## src/rtl/pcs_tx_pkg.sv

```systemverilog
// pcs_tx_pkg: shared codes and FSM states for the Clause-36 PCS transmit ordered-set scheduler.
package pcs_tx_pkg;

    localparam logic [1:0] XMIT_IDLE   = 2'd0;
    localparam logic [1:0] XMIT_CONFIG = 2'd1;
    localparam logic [1:0] XMIT_DATA   = 2'd2;

    localparam logic [7:0] OSET_I = 8'h00;
    localparam logic [7:0] OSET_C = 8'h01;
    localparam logic [7:0] OSET_S = 8'h02;
    localparam logic [7:0] OSET_D = 8'h03;
    localparam logic [7:0] OSET_T = 8'h04;
    localparam logic [7:0] OSET_R = 8'h05;
    localparam logic [7:0] OSET_V = 8'h06;

    localparam logic [7:0] K28_5 = 8'hBC;
    localparam logic [7:0] K27_7 = 8'hFB;
    localparam logic [7:0] K29_7 = 8'hFD;
    localparam logic [7:0] K23_7 = 8'hF7;
    localparam logic [7:0] K30_7 = 8'hFE;
    localparam logic [7:0] D5_6  = 8'hC5;
    localparam logic [7:0] D16_2 = 8'h50;
    localparam logic [7:0] D21_5 = 8'hB5;
    localparam logic [7:0] D2_2  = 8'h42;

    typedef enum logic [2:0] {
        ST_IDLE_K, ST_IDLE_D, ST_CFG, ST_START, ST_DATA, ST_END_T, ST_END_R, ST_END_R2
    } state_t;

endpackage

```

## src/rtl/pcs_cfg_oset_gen.sv

```systemverilog
// pcs_cfg_oset_gen: /C1/-/C2/ rotation counter and config word latch; presents the octet of the next code-group.
module pcs_cfg_oset_gen
    import pcs_tx_pkg::*;
(
    input  logic        clk,
    input  logic        rst,
    input  logic        clr_i,
    input  logic        active_i,
    input  logic        go_i,
    input  logic [15:0] cfg_i,
    output logic [7:0]  oct_o,
    output logic        k_o,
    output logic        last_o,
    output logic        wrap_o
);

    logic [2:0]  idx_q, idx_d;
    logic [15:0] word_q;

    // Entering from outside the rotation always restarts at /C1/.
    assign idx_d  = active_i ? idx_q + 3'd1 : 3'd0;
    assign k_o    = idx_d[1:0] == 2'd0;
    assign last_o = idx_d[1:0] == 2'd3;
    assign wrap_o = idx_q == 3'd7;
    assign oct_o  = idx_d[1:0] == 2'd0 ? K28_5 :
                    idx_d[1:0] == 2'd1 ? (idx_d[2] ? D2_2 : D21_5) :
                    idx_d[1:0] == 2'd2 ? word_q[7:0] : word_q[15:8];

    always_ff @(posedge clk or negedge rst) begin
        if (!rst) begin
            idx_q  <= 3'd0;
            word_q <= 16'd0;
        end else if (clr_i) begin
            idx_q  <= 3'd0;
            word_q <= 16'd0;
        end else if (go_i) begin
            idx_q <= idx_d;
            if (idx_d[1:0] == 2'd0)
                word_q <= cfg_i;
        end
    end

endmodule

```

## src/rtl/pcs_tx_oset_scheduler.sv

```systemverilog
// pcs_tx_oset_scheduler: picks the ordered set and 8B code-group sent each clock,
// keeping /I/ on even boundaries and rotating /C1/-/C2/ while configuring.
module pcs_tx_oset_scheduler
    import pcs_tx_pkg::*;
(
    input  logic        clk,
    input  logic        rst,
    input  logic        power_on,
    input  logic [1:0]  xmit,
    input  logic        tx_en,
    input  logic        tx_er,
    input  logic [7:0]  txd,
    input  logic [15:0] tx_config_reg,
    input  logic        tx_disparity_pos,
    output logic [7:0]  cg_octet,
    output logic        cg_k,
    output logic        tx_even,
    output logic [7:0]  tx_o_set,
    output logic        tx_oset_indicate
);

    state_t     state_q, state_d, nxt;
    logic [7:0] oct_d, oset_d, cfg_oct;
    logic       k_d, ind_d, cfg_k, cfg_last, cfg_wrap;
    logic       data_ok;

    assign data_ok = xmit == XMIT_DATA && tx_en;

    pcs_cfg_oset_gen u_cfg (
        .clk      (clk),
        .rst      (rst),
        .clr_i    (!power_on),
        .active_i (state_q == ST_CFG),
        .go_i     (state_d == ST_CFG),
        .cfg_i    (tx_config_reg),
        .oct_o    (cfg_oct),
        .k_o      (cfg_k),
        .last_o   (cfg_last),
        .wrap_o   (cfg_wrap)
    );

    always_comb begin
        nxt = ST_IDLE_K;
        case (state_q)
            ST_IDLE_K:         nxt = ST_IDLE_D;
            ST_IDLE_D:         nxt = xmit == XMIT_CONFIG ? ST_CFG : data_ok ? ST_START : ST_IDLE_K;
            ST_CFG:            nxt = (!cfg_wrap || xmit == XMIT_CONFIG) ? ST_CFG : ST_IDLE_K;
            ST_START, ST_DATA: nxt = data_ok ? ST_DATA : ST_END_T;
            ST_END_T:          nxt = ST_END_R;
            // A /R/ on an even slot needs a second /R/ so the next /I/ starts even.
            ST_END_R:          nxt = tx_even ? ST_END_R2 : ST_IDLE_K;
            default:           nxt = ST_IDLE_K;
        endcase
        state_d = power_on ? nxt : ST_IDLE_K;
        oct_d   = K28_5;
        k_d     = 1'b1;
        oset_d  = OSET_I;
        ind_d   = 1'b1;
        case (state_d)
            ST_IDLE_K: ind_d = 1'b0;
            ST_IDLE_D: begin
                oct_d = tx_disparity_pos ? D5_6 : D16_2;
                k_d   = 1'b0;
            end
            ST_CFG: begin
                oct_d  = cfg_oct;
                k_d    = cfg_k;
                oset_d = OSET_C;
                ind_d  = cfg_last;
            end
            ST_START: begin
                oct_d  = K27_7;
                oset_d = OSET_S;
            end
            ST_DATA: begin
                oct_d  = tx_er ? K30_7 : txd;
                k_d    = tx_er;
                oset_d = tx_er ? OSET_V : OSET_D;
            end
            ST_END_T: begin
                oct_d  = K29_7;
                oset_d = OSET_T;
            end
            default: begin
                oct_d  = K23_7;
                oset_d = OSET_R;
            end
        endcase
    end

    always_ff @(posedge clk or negedge rst) begin
        if (!rst) begin
            state_q          <= ST_IDLE_K;
            cg_octet         <= K28_5;
            cg_k             <= 1'b1;
            tx_even          <= 1'b1;
            tx_o_set         <= OSET_I;
            tx_oset_indicate <= 1'b0;
        end else begin
            state_q          <= state_d;
            cg_octet         <= oct_d;
            cg_k             <= k_d;
            tx_even          <= !power_on || !tx_even;
            tx_o_set         <= oset_d;
            tx_oset_indicate <= ind_d;
        end
    end

endmodule

```

## config.mk

```make
export PLATFORM = ihp-sg13g2
export DESIGN_NAME = pcs_tx_oset_scheduler
export DESIGN_NICKNAME = d
export VERILOG_FILES = /design/src/rtl/pcs_tx_pkg.sv /design/src/rtl/pcs_cfg_oset_gen.sv /design/src/rtl/pcs_tx_oset_scheduler.sv
export SDC_FILE = /design/constraint.sdc
export NUM_CORES = 1
export LEC_CHECK = 0
export ABC_AREA = 1
export BUFFER_PORTS_ARGS = -buffer_cell sg13g2_buf_2
export CAP_MARGIN = 20
export CORE_MARGIN = 24
export CORE_UTILIZATION = 49
export CTS_CLUSTER_DIAMETER = 50
export DETAILED_ROUTE_END_ITERATION = 8
export PLACE_DENSITY = 0.76
export SYNTH_ARGS = -nofsm -noshare
export SYNTH_HDL_FRONTEND = slang
export SYNTH_SLANG_ARGS = --single-unit
```

## constraint.sdc

```tcl
create_clock -name clk -period 1.2 [get_ports clk]
set_input_delay 0.24 -clock clk [delete_from_list [all_inputs] [get_ports clk]]
set_output_delay 0.24 -clock clk [all_outputs]
set_load 0.1 [all_outputs]
```

## ihp-sg13g2_excerpts/config.mk

```make
# From ihp-sg13g2/config.mk (excerpt)
# A value set with ?= is a default, which the design's own settings replace.
export DONT_USE_CELLS += \
sg13g2_lgcp_1 \
sg13g2_sighold \
sg13g2_slgcp_1 \
sg13g2_dfrbp_2
export IO_PLACER_V ?= Metal2
export IO_PLACER_H ?= Metal3
export CORE_MARGIN ?= 17.5
export PLACE_DENSITY ?= 0.65
export MIN_ROUTING_LAYER    ?= Metal2
export MAX_ROUTING_LAYER    ?= Metal5
```

## ihp-sg13g2_excerpts/tech.lef

```lef
# From ihp-sg13g2/lef/sg13g2_tech.lef (excerpt)
LAYER Metal2
  TYPE ROUTING ;
  DIRECTION VERTICAL ;
  PITCH 0.48 ;
  WIDTH 0.20 ;
END Metal2
LAYER Metal3
  TYPE ROUTING ;
  DIRECTION HORIZONTAL ;
  PITCH 0.42 ;
  WIDTH 0.20 ;
END Metal3
LAYER Metal4
  TYPE ROUTING ;
  DIRECTION VERTICAL ;
  PITCH 0.48 ;
  WIDTH 0.20 ;
END Metal4
LAYER Metal5
  TYPE ROUTING ;
  DIRECTION HORIZONTAL ;
  PITCH 0.42 ;
  WIDTH 0.20 ;
END Metal5
# From ihp-sg13g2/lef/sg13g2_stdcell.lef (excerpt)
SITE CoreSite
  CLASS CORE ;
  SIZE 0.48 BY 3.78 ;
END CoreSite
```

## ihp-sg13g2_excerpts/setRC.tcl

```tcl
# From ihp-sg13g2/setRC.tcl (excerpt)
# kohm/um and pF/um, for estimates until the routed wires are extracted.
set_layer_rc -layer Metal2 -resistance 2.53519E-03 -capacitance 1.69121E-04
set_layer_rc -layer Metal3 -resistance 1.54329E-03 -capacitance 1.82832E-04
set_layer_rc -layer Metal4 -resistance 6.31424E-04 -capacitance 1.66454E-04
set_layer_rc -layer Metal5 -resistance 6.84051E-04 -capacitance 8.57431E-05
set_wire_rc -signal -resistance 2.07259E-03 -capacitance 1.73072E-04
set_wire_rc -clock -resistance 2.48603E-03 -capacitance 1.44812E-04
```

## ihp-sg13g2_excerpts/cells.lib

```liberty
/* Parts of the Liberty data used for synthesis and timing (excerpt, values as in the source). It
   holds, for a selection of cell families, the type with the most total area after synthesis (run
   1). It also covers part of the worst setup path after synthesis (run 1). Some of that path's arcs
   have their delay table, with only the index points near the path's slews and loads. Further
   tables are examples, with their first few index points only. Everything else is left out. */
/* ihp-sg13g2/lib/sg13g2_stdcell_typ_1p20V_25C.lib */
library (sg13g2_stdcell_typ_1p20V_25C) {
  delay_model : table_lookup;
  capacitive_load_unit (1,pf);
  leakage_power_unit : "1pW";
  time_unit : "1ns";
  voltage_unit : "1V";
  nom_temperature : 25;
  nom_voltage : 1.2;
  operating_conditions (sg13g2_stdcell_typ_1p20V_25C) {
    process : 1;
    temperature : 25;
    voltage : 1.2;
  }
  lu_table_template (TIMING_DELAY_7x7ds1) {
    variable_1 : input_net_transition;
    variable_2 : total_output_net_capacitance;
  }
  power_lut_template (passive_POWER_7x1ds1) {
    variable_1 : input_transition_time;
  }
  cell (sg13g2_buf_8) {
    area : 23.5872;
    pin (X) {
      direction : "output";
      function : "A";
      timing () {
        related_pin : "A";
        timing_sense : positive_unate;
        timing_type : combinational;
        cell_rise (TIMING_DELAY_7x7ds1) {
          index_1 ("0.174, 0.3294");
          index_2 ("0.001, 0.1872, 0.312");
          values ( \
            "0.118276, 0.194256, 0.23788", \
            "0.153844, 0.234287, 0.277558" \
          );
        }
      }
    }
    pin (A) {
      direction : "input";
      capacitance : 0.00856578;
    }
  }
  cell (sg13g2_dfrbpq_1) {
    area : 48.9888;
    cell_leakage_power : 510.516;
    pin (Q) {
      direction : "output";
      function : "IQ";
      timing () {
        related_pin : "CLK";
        timing_sense : non_unate;
        timing_type : rising_edge;
        cell_fall (TIMING_DELAY_7x7ds1) {
          index_1 ("0.0186, 0.0966, 0.174");
          index_2 ("0.001, 0.0234, 0.039");
          values ( \
            "0.154285, 0.209118, 0.243731", \
            "0.191894, 0.246853, 0.281603", \
            "0.217177, 0.272107, 0.306819" \
          );
        }
      }
    }
    pin (CLK) {
      direction : "input";
      capacitance : 0.00276968;
      internal_power () {
        rise_power (passive_POWER_7x1ds1) {
          index_1 ("0.0186, 0.0966, 0.174");
          values ( \
            "0.0110468, 0.0106605, 0.0106869" \
          );
        }
      }
    }
    pin (D) {
      direction : "input";
      capacitance : 0.00141962;
    }
    pin (RESET_B) {
      direction : "input";
      capacitance : 0.00508666;
    }
    ff (IQ,IQN) {
      clear : "RESET_B'";
      clocked_on : "CLK";
      next_state : "D";
    }
  }
  cell (sg13g2_inv_2) {
    area : 7.2576;
    pin (Y) {
      direction : "output";
      function : "!(A)";
      timing () {
        related_pin : "A";
        timing_sense : negative_unate;
        timing_type : combinational;
        cell_fall (TIMING_DELAY_7x7ds1) {
          index_1 ("0.0966, 0.174");
          index_2 ("0.001, 0.0468");
          values ( \
            "0.0342181, 0.117249", \
            "0.0429622, 0.15119" \
          );
        }
      }
    }
    pin (A) {
      direction : "input";
      capacitance : 0.00567488;
    }
  }
  cell (sg13g2_nand2_1) {
    area : 7.2576;
    cell_leakage_power : 81.2456;
    pin (Y) {
      direction : "output";
      function : "!(A*B)";
    }
    pin (A) {
      direction : "input";
      capacitance : 0.00288593;
    }
    pin (B) {
      direction : "input";
      capacitance : 0.00297812;
    }
  }
  cell (sg13g2_nand2_2) {
    area : 10.8864;
    pin (Y) {
      direction : "output";
      function : "!(A*B)";
      timing () {
        related_pin : "A";
        timing_sense : negative_unate;
        timing_type : combinational;
        cell_rise (TIMING_DELAY_7x7ds1) {
          index_1 ("0.0186, 0.0966, 0.174");
          index_2 ("0.001, 0.0468");
          values ( \
            "0.0204448, 0.0866931", \
            "0.0389719, 0.129352", \
            "0.0479238, 0.162963" \
          );
        }
      }
    }
    pin (A) {
      direction : "input";
      capacitance : 0.00559162;
    }
    pin (B) {
      direction : "input";
      capacitance : 0.00571313;
    }
  }
  cell (sg13g2_nor2_1) {
    area : 7.2576;
    cell_leakage_power : 82.9235;
    pin (Y) {
      direction : "output";
      function : "!(A+B)";
    }
    pin (A) {
      direction : "input";
      capacitance : 0.00304068;
    }
    pin (B) {
      direction : "input";
      capacitance : 0.00291906;
    }
  }
  cell (sg13g2_nor2_2) {
    area : 10.8864;
    pin (Y) {
      direction : "output";
      function : "!(A+B)";
      timing () {
        related_pin : "B";
        timing_sense : negative_unate;
        timing_type : combinational;
        cell_fall (TIMING_DELAY_7x7ds1) {
          index_1 ("0.0186, 0.0966");
          index_2 ("0.0234, 0.039");
          values ( \
            "0.0476104, 0.0650549", \
            "0.0870498, 0.10944" \
          );
        }
      }
    }
    pin (A) {
      direction : "input";
      capacitance : 0.00580332;
    }
    pin (B) {
      direction : "input";
      capacitance : 0.00560432;
    }
  }
  cell (sg13g2_nor3_2) {
    area : 16.3296;
    pin (Y) {
      direction : "output";
      function : "!(A+B+C)";
      timing () {
        related_pin : "B";
        timing_sense : negative_unate;
        timing_type : combinational;
        cell_rise (TIMING_DELAY_7x7ds1) {
          index_1 ("0.0186, 0.0966");
          index_2 ("0.001, 0.0468");
          values ( \
            "0.0646975, 0.269395", \
            "0.0892436, 0.298488" \
          );
        }
      }
    }
    pin (A) {
      direction : "input";
      capacitance : 0.00575969;
    }
    pin (B) {
      direction : "input";
      capacitance : 0.0057518;
    }
    pin (C) {
      direction : "input";
      capacitance : 0.00557185;
    }
  }
  cell (sg13g2_o21ai_1) {
    area : 9.072;
    cell_leakage_power : 126.64;
    pin (Y) {
      direction : "output";
      function : "!((A1+A2)*B1)";
    }
    pin (A1) {
      direction : "input";
      capacitance : 0.00337155;
    }
    pin (A2) {
      direction : "input";
      capacitance : 0.0033406;
    }
    pin (B1) {
      direction : "input";
      capacitance : 0.00320963;
    }
  }
}
```

# [Use of the excerpt's cells after synthesis (run 1)]
[synth_cell_usage] lib_cell="dfrbpq_1" n=36 total_area_um2=1763.6
[synth_cell_usage] lib_cell="nand2_1" n=79 total_area_um2=573.4
[synth_cell_usage] lib_cell="nor2_1" n=33 total_area_um2=239.5
[synth_cell_usage] lib_cell="o21ai_1" n=18 total_area_um2=163.3
[synth_cell_usage] lib_cell="nand2_2" n=3 total_area_um2=32.7
[synth_cell_usage] lib_cell="nor2_2" n=3 total_area_um2=32.7
[synth_cell_usage] lib_cell="nor3_2" n=2 total_area_um2=32.7
[synth_cell_usage] lib_cell="buf_8" n=1 total_area_um2=23.6
[synth_cell_usage] lib_cell="inv_2" n=2 total_area_um2=14.5
[synth_cell_usage] lib_cell="types not in the excerpt (12)" n=101 total_area_um2=805.6
[synth_cell_usage] lib_cell="total" n=278 total_area_um2=3681.4

# [Worst setup path after synthesis (run 1), arc by arc]
# OpenSTA, ideal clock, no wires.
[synth_launch] path_kind="register to register" launch_clk_at_ns=0.0000
[synth_arcs] lib_cell="dfrbpq_1" arc="CLK -> Q" edge_in_out="rise -> fall" in_slew_ns=0.0000 output_load_pF=0.0090 arc_delay_ns=0.1648
[synth_arcs] lib_cell="inv_1" arc="A -> Y" edge_in_out="fall -> rise" in_slew_ns=0.0373 output_load_pF=0.1029 arc_delay_ns=0.3156
[synth_arcs] lib_cell="nand2_1" arc="A -> Y" edge_in_out="rise -> fall" in_slew_ns=0.4201 output_load_pF=0.0028 arc_delay_ns=0.1063
[synth_arcs] lib_cell="nor2_1" arc="B -> Y" edge_in_out="fall -> rise" in_slew_ns=0.0868 output_load_pF=0.0030 arc_delay_ns=0.0682
[synth_arcs] lib_cell="nor2_1" arc="B -> Y" edge_in_out="rise -> fall" in_slew_ns=0.0568 output_load_pF=0.0084 arc_delay_ns=0.0534
[synth_arcs] lib_cell="nand2_2" arc="A -> Y" edge_in_out="fall -> rise" in_slew_ns=0.0463 output_load_pF=0.0058 arc_delay_ns=0.0348
[synth_arcs] lib_cell="nor2_2" arc="B -> Y" edge_in_out="rise -> fall" in_slew_ns=0.0298 output_load_pF=0.0256 arc_delay_ns=0.0559
[synth_arcs] lib_cell="nor2_2" arc="B -> Y" edge_in_out="fall -> rise" in_slew_ns=0.0534 output_load_pF=0.0311 arc_delay_ns=0.1372
[synth_arcs] lib_cell="inv_2" arc="A -> Y" edge_in_out="rise -> fall" in_slew_ns=0.1464 output_load_pF=0.0089 arc_delay_ns=0.0570
[synth_arcs] lib_cell="nor3_2" arc="B -> Y" edge_in_out="fall -> rise" in_slew_ns=0.0405 output_load_pF=0.0263 arc_delay_ns=0.1852
[synth_arcs] lib_cell="buf_8" arc="A -> X" edge_in_out="rise -> rise" in_slew_ns=0.2016 output_load_pF=0.0320 arc_delay_ns=0.1374
[synth_arcs] lib_cell="nand2_1" arc="A -> Y" edge_in_out="rise -> fall" in_slew_ns=0.0376 output_load_pF=0.0029 arc_delay_ns=0.0439
[synth_arcs] lib_cell="nand2_1" arc="B -> Y" edge_in_out="fall -> rise" in_slew_ns=0.0326 output_load_pF=0.0014 arc_delay_ns=0.0323
[synth_path_end] arrival_ns=1.3919 required_ns=1.0825 path_slack_ns=-0.3094

==> metrics.md, run 1 <==
| Metric | Value |
|---|---|
| Setup crit end kind | `flop` |
| Die width | `135 um` |
| Worst slew pin tran | `0.218 ns` |
| Drt pass-1 iters | `4` |
| IO buf count | `45` |
| WP data arrival | `1.38 ns` |
| CP Buf/Inv Count | `3` |
| Average wire per standard cell | `20.9 um` |
| Worst clock skew | `0.00768 ns` |
| Setup crit start kind | `flop` |
| Total CTS buffers | `9` |
| Worst R2R End | `cg_octet[0]` |
| Hold path endpoint | `u_cfg.word_q[0]` |
| Status | `complete, but fails checks` |
| Min Tclk post-route | `1.27 ns` |
| ANT cells | `0` |
| Hold Crit Class | `in2reg` |
| Cell Chain, Critical Path | `buf_1, nand2_2, nor2_2, nor2_2, nand2_2, nor2_2, nor2_2, buf_1, nor2b_2, buf_1, nand3_1, nand3_1` |
| Failing checks | `negative setup slack` |
| Endpoints failing setup | `23` |
| Internal power | `2.80 mW` |
| Max clock buf depth | `2` |
| Initial antenna violation count | `0` |
| Initial Util | `51.2%` |
| Highest Clock Rate | `0.785 GHz` |
| Largest stage delay, worst path | `0.23 ns` |
| Global-route wire length before repair | `12,800 um` |
| Peak supply drop | `17.7 mV` |
| Post-synthesis cell area | `3680 sq um` |
| Combinational family with the most area after synthesis | `simple AND/OR/NAND/NOR gates` |
| Simple-gate share of the synthesized area | `37.3%` |
| Drt via density | `5.33` |
| Total GRT Usage | `6.45%` |
| Synthesis Warnings | `1` |
| Area contributors post-synth | `dfrbpq_1, nand2_1, nand3_1, nor2_1, o21ai_1` |
| Vias in the first global route | `2,135` |
| Largest area contributor in the netlist | `dfrbpq_1` |
| Sw Ratio | `34.2%` |
| Slew headroom | `91.3%` |
| # clock sinks | `36` |
| Reg2Reg Depth | `12` |
| Die area | `18,100 sq um` |
| Psw | `1.46 mW` |
| Drt drc | `0` |
| WS Path Type | `reg2reg` |
| Clock Power Share | `14.1%` |
| # rows | `22` |
| Leakage | `162 nW` |
| #FFs+latches synth | `36` |
| Most common cell in the netlist | `nand2_1` |
| R2r setup slk | `-0.07 ns` |
| Post-synthesis xor/xnor area fraction | `0%` |
| CP max stage cell | `dfrbpq_2` |
| Wirelength, routed | `8500 um` |
| Final period util | `106%` |
| Layout Nets | `434` |
| First DRT Iteration DRCs | `149` |
| Core area | `7190 sq um` |
| Post-synthesis sequential area ratio | `47.9%` |
| Cells after synthesis | `278` |
| Antenna-violating nets left | `0` |
| Pwr Total | `4.26 mW` |
| Well Taps | `0` |
| Worst-skew pair later-pin latency | `0.22 ns` |
| Hold depth | `3` |
| Post-synthesis compound-gate area fraction | `6.95%` |
| Area Overhead vs Synth | `39.2%` |
| CTS tree | `built` |
| Logic pwr share | `38.1%` |
| Area share of the largest cell type after synthesis | `47.9%` |
| CP dominant cell by count | `nor2_2` |
| Final Slew Violations | `0` |
| Mean Syn Cell Area | `13.2 sq um` |
| Via count | `2,170` |
| Hold Vio Cnt, Final | `0` |
| RR Startpoint | `state_q[1]` |
| Clock Tree Root | `buf_4` |
| Pwr/cell area | `831 nW/um^2` |
| Final core utilization | `71.3%` |
| Clk pin slew, worst setup/hold paths | `0.04 ns` |
| Total grt overflow | `0` |
| Unrepaired setup endpoints after global routing | `true` |
| H-tree lvl count | `3` |
| Final HPWL DP | `6530 um` |
| Hold path startpoint | `tx_config_reg[0]` |
| Routability Congestion | `0.545` |
| Die Y | `135 um` |
| Sequential Power Share | `47.8%` |
| Setup ws final | `-0.0741 ns` |
| CP top delay family | `simple AND/OR/NAND/NOR gates` |
| Share of layout cells above drive strength 1 | `35.9%` |
| Yosys cell types | `21` |
| Largest net degree at the start of global routing | `9` |
| Setup TNS | `-0.858 ns` |
| Max_cap viols | `0` |
| Top post-synthesis cells by count | `nand2_1, nand3_1, dfrbpq_1, nor2_1, inv_1` |
| Post-synth top flop | `dfrbpq_1` |
| Max-fanout violation count | `0` |
| Worst EP required | `1.30 ns` |
| I/O pin total | `51` |
| Mux cell area share after synthesis | `0%` |
| Crit Path Max Fanout | `5` |
flip-flops by register name (all words and copies together), names as in the netlist:
signal,flops
cg_k,1
state_q,3
tx_o_set,3
u_cfg.idx_q,3
tx_even,1
cg_octet,8
u_cfg.word_q,16
tx_oset_indicate,1
worst max-delay path by stage:
stage / slack [ns] / from / to / depth (start not counted)
global route: -0.15 / state_q[1] / cg_octet[0] / 12
detailed placement: -0.09 / xmit[0] / u_cfg.word_q[1] / 13
global placement: -0.04 / xmit[0] / u_cfg.idx_q[1] / 12
finish: -0.07 / state_q[1] / cg_octet[0] / 12
CTS: -0.01 / state_q[2] / cg_octet[4] / 13
floorplan: -0.03 / state_q[1] / u_cfg.word_q[10] / 11
cells by family (layout without fill, tap and decap cells):
group / count (synthesis) / after routing
AND/OR/NAND/NOR: 171 / 171
other: 1 / 5
AO/OA/AOI/OAI: 28 / 28
flip-flops: 36 / 36
buffers and inverters: 42 / 167
cell usage in the layout (no fill, tap or decap):
| cell | n |
|---|---|
| a21oi_1 | 6 |
| a21oi_2 | 3 |
| a22oi_1 | 1 |
| buf_1 | 57 |
| buf_2 | 54 |
| buf_4 | 12 |
| buf_8 | 8 |
| dfrbpq_1 | 32 |
| dfrbpq_2 | 4 |
| inv_1 | 30 |
| inv_2 | 3 |
| inv_4 | 3 |
| nand2_1 | 47 |
| nand2_2 | 35 |
| nand2b_1 | 8 |
| nand3_1 | 39 |
| nor2_1 | 16 |
| nor2_2 | 20 |
| nor2b_1 | 2 |
| nor2b_2 | 1 |
| nor3_2 | 3 |
| o21ai_1 | 18 |
| tielo | 5 |
per-layer routing:
metal / wire [um] / track usage, % / vias up
Metal5: 40 / 0 / -
Metal4: 461 / 0 / 2
Metal3: 3480 / 9.85 / 87
Metal2: 4510 / 16.8 / 928
Metal1: - / - / 1153
through the flow:
stage | setup slack, ns | hold WS (ns) | instance area [sq um] | std cells
floorplan | -0.0329 | 0.260 | 3750 | 282
global placement | -0.0362 | 0.275 | 4580 | 380
detailed placement | -0.0939 | 0.275 | 4580 | 380
CTS | -0.0142 | 0.172 | 4940 | 402
global route | -0.153 | 0.162 | 5130 | 407
finish | -0.0741 | 0.181 | 5130 | 407
power by group through the flow:
| stage | Combinational, mW | Sequential [mW] | Clock, mW |
|---|---|---|---|
| 4_1_cts | 1.50 | 2.04 | 0.615 |
| 2_1_floorplan | 0.776 | 2.25 | 0 |
| 3_3_place_gp | 1.38 | 2.04 | 0 |
| 5_1_grt | 1.74 | 2.05 | 0.665 |
| 3_5_place_dp | 1.39 | 2.05 | 0 |
| 6_report | 1.62 | 2.04 | 0.601 |
timing repair:
item                                    4_1_cts  5_1_grt
gates resized for setup                      32       33
pin swaps                                    10       17
hold endpoints to repair                      0        0
hold buffers                                  0        0
setup buffers                                 6        5
endpoints found under the setup margin       27       31
worst min-delay path, stage by stage:
cell and delay, ns:
buf_2 0.06, nand2_2 0.03, nand2_2 0.04
layout make-up:
cell class,count,area [sq um]
Multi-Input combinational cell,199,1830
Clock inverter,4,21.8
Fill cell,353,2060
Timing Repair Buffer,119,1110
Clock buffer,12,152
Tie cell,5,36.3
Sequential cell,36,1770
Inverter,32,196
Power figures use the tool's default switching activity.
==> run 2, diff against run 1 <==
--- a/config.mk
+++ b/config.mk
@@ -9,10 +9,12 @@
 export BUFFER_PORTS_ARGS = -buffer_cell sg13g2_buf_2
 export CAP_MARGIN = 20
 export CORE_MARGIN = 24
-export CORE_UTILIZATION = 49
+export CORE_UTILIZATION = 50
 export CTS_CLUSTER_DIAMETER = 50
 export DETAILED_ROUTE_END_ITERATION = 8
+export HOLD_SLACK_MARGIN = 0.15
 export PLACE_DENSITY = 0.76
 export SYNTH_ARGS = -nofsm -noshare
 export SYNTH_HDL_FRONTEND = slang
+export SYNTH_HIERARCHICAL = 1
 export SYNTH_SLANG_ARGS = --single-unit
==> metrics.md, run 2 <==
| Metric | Value |
|---|---|
| Clk pin slew, worst setup/hold paths | `0.04 ns (about the same)` |
| Hold buffer count at cts | `0 (unchanged)` |
| Hold Vio Cnt, Final | `0 (unchanged)` |
| Hold Crit Class | `in2reg (unchanged)` |
| Routability Congestion | `0.507 (was 0.545)` |
| Slew headroom | `91.1% (was 91.3%)` |
| Yosys cell types | `23 (was 21)` |
| First DRT Iteration DRCs | `108 (was 149)` |
| R2r setup slk | `-0.09 ns (was -0.07 ns)` |
| Peak supply drop | `9.81 mV (was 17.7 mV)` |
| CP dominant cell by count | `nor2_2 (unchanged)` |
| CP max stage cell | `dfrbpq_2 (unchanged)` |
| Mean Syn Cell Area | `13.4 sq um (was 13.2 sq um)` |
| Post-synthesis cell area | `4070 sq um (was 3680 sq um)` |
| Global-route wire length before repair | `13,700 um (was 12,800 um)` |
| Multi-input gate area | `2150 sq um (was 1830 sq um)` |
| Post-synth top flop | `dfrbpq_1 (unchanged)` |
| Total GRT Usage | `6.30% (was 6.45%)` |
| Setup TNS | `-1.83 ns (was -0.858 ns)` |
| Metal4 Wirelength | `477 um (was 461 um)` |
| IO buf count | `45 (unchanged)` |
| Reg with most FFs | `u_cfg/word_q (was u_cfg.word_q)` |
| Design Area, Final | `5540 sq um (was 5130 sq um)` |
| Failing checks | `negative setup slack (unchanged)` |
| Largest area contributor in the netlist | `dfrbpq_1 (unchanged)` |
| Largest stage delay, worst path | `0.21 ns (was 0.23 ns)` |
| Max reg flops | `16 (unchanged)` |
| Post-Place Cells | `409 (was 380)` |
| Via count | `2,313 (was 2,170)` |
| Synthesis Warnings | `4 (was 1)` |
| Crit Path Max Fanout | `6 (was 5)` |
| WS Path Type | `reg2reg (unchanged)` |
| Setup crit end kind | `flop (unchanged)` |
| Die Y | `138 um (was 135 um)` |
| Final HPWL DP | `6830 um (was 6530 um)` |
| Area contributors post-synth | `dfrbpq_1, nand2_1, nand2_2, nand3_1, nor2_1 (was dfrbpq_1, nand2_1, nand3_1, nor2_1, o21ai_1)` |
| Endpoints failing setup | `28 (was 23)` |
| Metal2 wire length | `4900 um (was 4510 um)` |
| Worst-skew pair later-pin latency | `0.23 ns (was 0.22 ns)` |
| Area Overhead vs Synth | `36.2% (was 39.2%)` |
| Die width | `138 um (was 135 um)` |
| Antenna-violating nets left | `0 (unchanged)` |
| ANT cells | `0 (unchanged)` |
| Biggest regs | `u_cfg/word_q x16, cg_octet x8 (was u_cfg.word_q x16, cg_octet x8)` |
| Drt pass-1 iters | `4 (unchanged)` |
| Wirelength, routed | `8910 um (was 8500 um)` |
| # clock sinks | `36 (unchanged)` |
| Max-fanout violation count | `0 (unchanged)` |
| Highest Clock Rate | `0.773 GHz (was 0.785 GHz)` |
| Total CTS buffers | `9 (unchanged)` |
| CP top delay family | `simple AND/OR/NAND/NOR gates (unchanged)` |
| Status | `complete, but fails checks (unchanged)` |
| Post-synthesis sequential area ratio | `43.4% (was 47.9%)` |
| Die area | `19,100 sq um (was 18,100 sq um)` |
| Final core utilization | `71.0% (was 71.3%)` |
| Worst EP required | `1.31 ns (was 1.30 ns)` |
| Core area | `7800 sq um (was 7190 sq um)` |
| Cells after synthesis | `303 (was 278)` |
| Max_cap viols | `0 (unchanged)` |
| Fin cells | `441 (was 407)` |
| Drt via density | `5.24 (was 5.33)` |
| Max clock buf depth | `2 (unchanged)` |
| Layout Nets | `468 (was 434)` |
| Fillers | `390 (was 353)` |
| Average wire per standard cell | `20.2 um (was 20.9 um)` |
| Most common cell in the netlist | `nand2_1 (unchanged)` |
| Pwr/cell area | `644 nW/um^2 (was 831 nW/um^2)` |
| Setup crit start kind | `flop (unchanged)` |
| Register area | `1770 sq um (about the same)` |
| Initial antenna violation count | `0 (unchanged)` |
| Final Slew Violations | `0 (unchanged)` |
| Final period util | `108% (was 106%)` |
| Well Taps | `0 (unchanged)` |
| Worst slew pin tran | `0.222 ns (was 0.218 ns)` |
| # rows | `23 (was 22)` |
| #FFs+latches synth | `36 (unchanged)` |
| Cell Chain, Critical Path | `inv_4, nand3_1, buf_2, nor2_2, nor2_2, nand2_2, buf_1, buf_8, nor2_2, buf_1, nand2_1, nand3_1, nor2_2 (was buf_1, nand2_2, nor2_2, nor2_2, nand2_2, nor2_2, nor2_2, buf_1, nor2b_2, buf_1, nand3_1, nand3_1)` |
| Setup ws final | `-0.0944 ns (was -0.0741 ns)` |
| Initial Util | `52.1% (was 51.2%)` |
| Min Tclk post-route | `1.29 ns (was 1.27 ns)` |
| I/O pin total | `51 (unchanged)` |
| Metal3 WL | `3530 um (was 3480 um)` |
| Clock Tree Root | `buf_4 (unchanged)` |
| Unrepaired setup endpoints after global routing | `true (unchanged)` |
| Leakage | `177 nW (was 162 nW)` |
| Top post-synthesis cells by count | `nand2_1, dfrbpq_1, nand3_1, nand2_2, nor2_1 (was nand2_1, nand3_1, dfrbpq_1, nor2_1, inv_1)` |
| H-tree lvl count | `3 (unchanged)` |
| WP data arrival | `1.40 ns (was 1.38 ns)` |
| CP Buf/Inv Count | `5 (was 3)` |
| Worst clock skew | `0.00442 ns (was 0.00768 ns)` |
| Area post-placement | `4950 sq um (was 4580 sq um)` |
| Vias in the first global route | `2,289 (was 2,135)` |
| CTS tree | `built (unchanged)` |
| Largest net degree at the start of global routing | `9 (unchanged)` |
| Final hold slack | `0.226 ns (was 0.181 ns)` |
| Total grt overflow | `0 (unchanged)` |
| Share of layout cells above drive strength 1 | `41.0% (was 35.9%)` |
| Commonest cells after routing, fill and taps aside | `buf_1, buf_2, nand2_2 (was buf_1, buf_2, nand2_1)` |
| Drt drc | `0 (unchanged)` |
| Area share of the largest cell type after synthesis | `43.4% (was 47.9%)` |
run 2: worst min-delay path, cell delays in order:
cell	delay, ns
buf_2	0.05
o21ai_1	0.05
nand3_1	0.05
run 2: path summary, 6_finish.rpt:
path / from / end / depth (start not counted)
setup / recovery: state_q[2] / cg_octet[7] / 13
hold / removal: txd[1] / cg_octet[1] / 3
setup reg to reg: state_q[2] / cg_octet[7] / 13
hold reg to reg: u_cfg/word_q[3] / u_cfg/word_q[3] / 2
max in group asynchronous: rst / tx_o_set[1] / 3
min in group asynchronous: rst / u_cfg/word_q[6] / 1
run 2: metrics by stage:
step                      total power [mW]  setup slack, ns
after detailed placement              2.86           -0.171
after global routing                  3.72           -0.185
final                                 3.57          -0.0944
after global placement                2.84           -0.124
after floorplan                       2.59           -0.182
after CTS                             3.50          -0.0516
run 2: cell type report:
type | count | area share, %
clock buffers | 12 | 2.75
inverters | 32 | 4.19
tie cells | 5 | 0.655
multi-input cells | 223 | 38.9
clock inverters | 4 | 0.393
repair buffers | 129 | 21.2
flip-flops and latches | 36 | 31.9
run 2: cells by family (layout without fill, tap and decap cells):
| kind of cell | after synthesis | count (layout) | synth area share [%] |
|---|---|---|---|
| AO/OA/AOI/OAI | 19 | 19 | 4.51 |
| buffers and inverters | 43 | 177 | 8.61 |
| flip-flops | 36 | 36 | 43.4 |
| other | 1 | 5 | 0.178 |
| AND/OR/NAND/NOR | 204 | 204 | 43.3 |
run 2: routing by layer:
layer   vias up  share of wire (%)  GRT usage [%]
Metal1     1253                  -              -
Metal2      990                 55           16.5
Metal3       70                 40           9.27
Metal4        0                5.4          0.311
Metal5        -                  0              0
run 2: where the power goes:
part	switching, mW	internal [mW]
sequential	0.0555	1.84
clock	0.286	0.312
combinational	0.710	0.363
run 2: what timing repair did:
item | in CTS | in global routing
endpoints found under the hold margin | 0 | 0
gates resized for setup | 25 | 46
pin swaps | 7 | 15
endpoints found under the setup margin | 30 | 32
setup buffers | 9 | 9
==> run 3, diff against run 2 <==
--- a/config.mk
+++ b/config.mk
@@ -6,7 +6,7 @@
 export NUM_CORES = 1
 export LEC_CHECK = 0
 export ABC_AREA = 1
-export BUFFER_PORTS_ARGS = -buffer_cell sg13g2_buf_2
+export BUFFER_PORTS_ARGS = -buffer_cell sg13g2_buf_1
 export CAP_MARGIN = 20
 export CORE_MARGIN = 24
 export CORE_UTILIZATION = 50
==> metrics.md, run 3 (synthesized netlist as in run 2, its figures left out) <==
| Metric | Value |
|---|---|
| Status | `complete, but fails checks (unchanged)` |
| Failing checks | `negative setup slack (unchanged)` |
| Antenna-violating nets left | `0 (unchanged)` |
| Slew headroom | `82.9% (was 91.1%)` |
| Initial Util | `52.1% (unchanged)` |
| Unrepaired setup endpoints after global routing | `true (unchanged)` |
| Area post-placement | `5000 sq um (was 4950 sq um)` |
| Final Slew Violations | `0 (unchanged)` |
| Min Tclk post-route | `1.29 ns (about the same)` |
| Commonest cells after routing, fill and taps aside | `buf_1, nand2_1, nand2_2 (was buf_1, buf_2, nand2_2)` |
| Core area | `7800 sq um (unchanged)` |
| Biggest regs | `u_cfg/word_q x16, cg_octet x8 (unchanged)` |
| Final HPWL DP | `6750 um (was 6830 um)` |
| Hold path startpoint | `txd[1] (unchanged)` |
| CP max stage cell | `dfrbpq_2 (unchanged)` |
| Largest stage delay, worst path | `0.21 ns (about the same)` |
| Die width | `138 um (unchanged)` |
| I/O pin total | `51 (unchanged)` |
| Largest net degree at the start of global routing | `9 (unchanged)` |
| WS Path Type | `reg2reg (unchanged)` |
| Total grt overflow | `0 (unchanged)` |
| CP dominant cell by count | `nand2_2 (was nor2_2)` |
| Most common cell after layout, fill and taps aside | `buf_1` |
| Endpoints failing setup | `28 (unchanged)` |
| ANT cells | `0 (unchanged)` |
| Worst clock skew | `0.00733 ns (was 0.00442 ns)` |
| Design Area, Final | `5540 sq um (about the same)` |
| Initial antenna violation count | `0 (unchanged)` |
| Die area | `19,100 sq um (unchanged)` |
| Peak supply drop | `8.74 mV (was 9.81 mV)` |
| Worst EP required | `1.32 ns (was 1.31 ns)` |
| Clk pin slew, worst setup/hold paths | `0.04 ns (about the same)` |
| Post-Place Cells | `414 (was 409)` |
| First DRT Iteration DRCs | `133 (was 108)` |
| Hold buffer count at cts | `0 (unchanged)` |
| Layout Nets | `476 (was 468)` |
| Pwr Total | `3.53 mW (was 3.57 mW)` |
| Drt drc | `0 (unchanged)` |
| Total CTS buffers | `9 (unchanged)` |
| CP top delay family | `simple AND/OR/NAND/NOR gates (unchanged)` |
| Leakage | `179 nW (was 177 nW)` |
| Drt via density | `5.17 (was 5.24)` |
| Die Y | `138 um (unchanged)` |
| Cell Chain, Critical Path | `inv_4, buf_1, nand3_1, nand2_2, nor2_2, nand2_2, nand2_2, nand2_2, nor2_2, nor2_2, inv_4, nand2_2, buf_8, nand2_2, nand2_2 (was inv_4, nand3_1, buf_2, nor2_2, nor2_2, nand2_2, buf_1, buf_8, nor2_2, buf_1, nand2_1, nand3_1, nor2_2)` |
| Drt pass-1 iters | `4 (unchanged)` |
| Setup crit start kind | `flop (unchanged)` |
| # clock sinks | `36 (unchanged)` |
| Fillers | `385 (was 390)` |
| Via count | `2,322 (was 2,313)` |
| CTS tree | `built (unchanged)` |
| Pwr/cell area | `638 nW/um^2 (was 644 nW/um^2)` |
| Final period util | `108% (about the same)` |
| Total GRT Usage | `6.09% (was 6.30%)` |
| Fin cells | `449 (was 441)` |
| Max clock buf depth | `2 (unchanged)` |
| Well Taps | `0 (unchanged)` |
| Wirelength, routed | `8760 um (was 8910 um)` |
| Vias in the first global route | `2,250 (was 2,289)` |
| Max_cap viols | `0 (unchanged)` |
| Worst-skew pair later-pin latency | `0.23 ns (about the same)` |
| WP data arrival | `1.41 ns (was 1.40 ns)` |
| Reg with most FFs | `u_cfg/word_q (unchanged)` |
| Worst slew pin tran | `0.430 ns (was 0.222 ns)` |
| H-tree lvl count | `3 (unchanged)` |
| Crit Path Max Fanout | `7 (was 6)` |
| Hold Crit Class | `in2reg (unchanged)` |
| Area Overhead vs Synth | `36.1% (was 36.2%)` |
| Global-route wire length before repair | `13,200 um (was 13,700 um)` |
| CP startpoint | `state_q[2] (unchanged)` |
| Clock Tree Root | `buf_4 (unchanged)` |
| RR Startpoint | `state_q[2] (unchanged)` |
| Hold Vio Cnt, Final | `0 (unchanged)` |
| IO buf count | `45 (unchanged)` |
| CP Buf/Inv Count | `4 (was 5)` |
| Average wire per standard cell | `19.5 um (was 20.2 um)` |
| # rows | `23 (unchanged)` |
| Max-fanout violation count | `0 (unchanged)` |
| Setup ws final | `-0.0947 ns (was -0.0944 ns)` |
| Routability Congestion | `0.510 (was 0.507)` |
| Setup crit end kind | `flop (unchanged)` |
| Max reg flops | `16 (unchanged)` |
| Highest Clock Rate | `0.772 GHz (was 0.773 GHz)` |
| Share of layout cells above drive strength 1 | `29.6% (was 41.0%)` |
-- run 3: final cells by class --
cell class,count,area (sq um),area share (%)
multi-input combinational,223,2100,38.0
sequential,36,1770,32.0
timing repair buffer,137,1220,22.1
inverter,32,227,4.10
clock buffer,12,152,2.75
tie,5,36.3,0.656
clock inverter,4,21.8,0.393
-- run 3: worst reg2reg max path: stages (launching register included) --
cell	delay, ns
dfrbpq_2	0.21
inv_4	0.04
buf_1	0.07
nand3_1	0.08
nand2_2	0.07
nor2_2	0.08
nand2_2	0.07
nand2_2	0.05
nand2_2	0.06
nor2_2	0.07
nor2_2	0.06
inv_4	0.05
nand2_2	0.09
buf_8	0.11
nand2_2	0.04
nand2_2	0.04
-- run 3: per-stage QoR --
step	worst slack, ns	TNS, ns	utilization [%]	hold slack [ns]
floorplan	-0.182	-2.54	-	0.266
global placement	-0.180	-4.43	64.0	0.278
detailed placement	-0.196	-5.11	64.0	0.282
CTS	-0.0330	-0.489	68.1	0.213
global route	-0.186	-4.28	70.9	0.220
finish	-0.0947	-1.95	70.9	0.228
-- run 3: final timing paths --
check                                         to  cells past startpoint  slack [ns]
worst max register to register   u_cfg/word_q[8]                     15       -0.09
worst min-delay path                 cg_octet[1]                      3        0.23
worst min register to register  u_cfg/word_q[15]                      2        0.29
min in group asynchronous            cg_octet[7]                      1        0.37
worst max-delay path             u_cfg/word_q[8]                     15       -0.09
max in group asynchronous            cg_octet[0]                      2        0.57
-- run 3: report_power, final --
part | internal, mW | total (mW) | switching (mW)
registers | 1.84 | 1.89 | 0.0519
clock network | 0.312 | 0.596 | 0.284
logic | 0.342 | 1.04 | 0.702
-- run 3: per-layer routing --
metal	GRT usage, %	wire length (um)
Metal2	15.6	4850
Metal3	9.22	3490
Metal4	0.359	420
Metal5	0	0
-- run 3: timing repair --
item,4_1_cts,5_1_grt
cloned,0,0
hold endpoints to repair,0,0
setup buffers,11,10
resized for setup,17,34
pin swaps,13,9
setup endpoints to repair,30,32
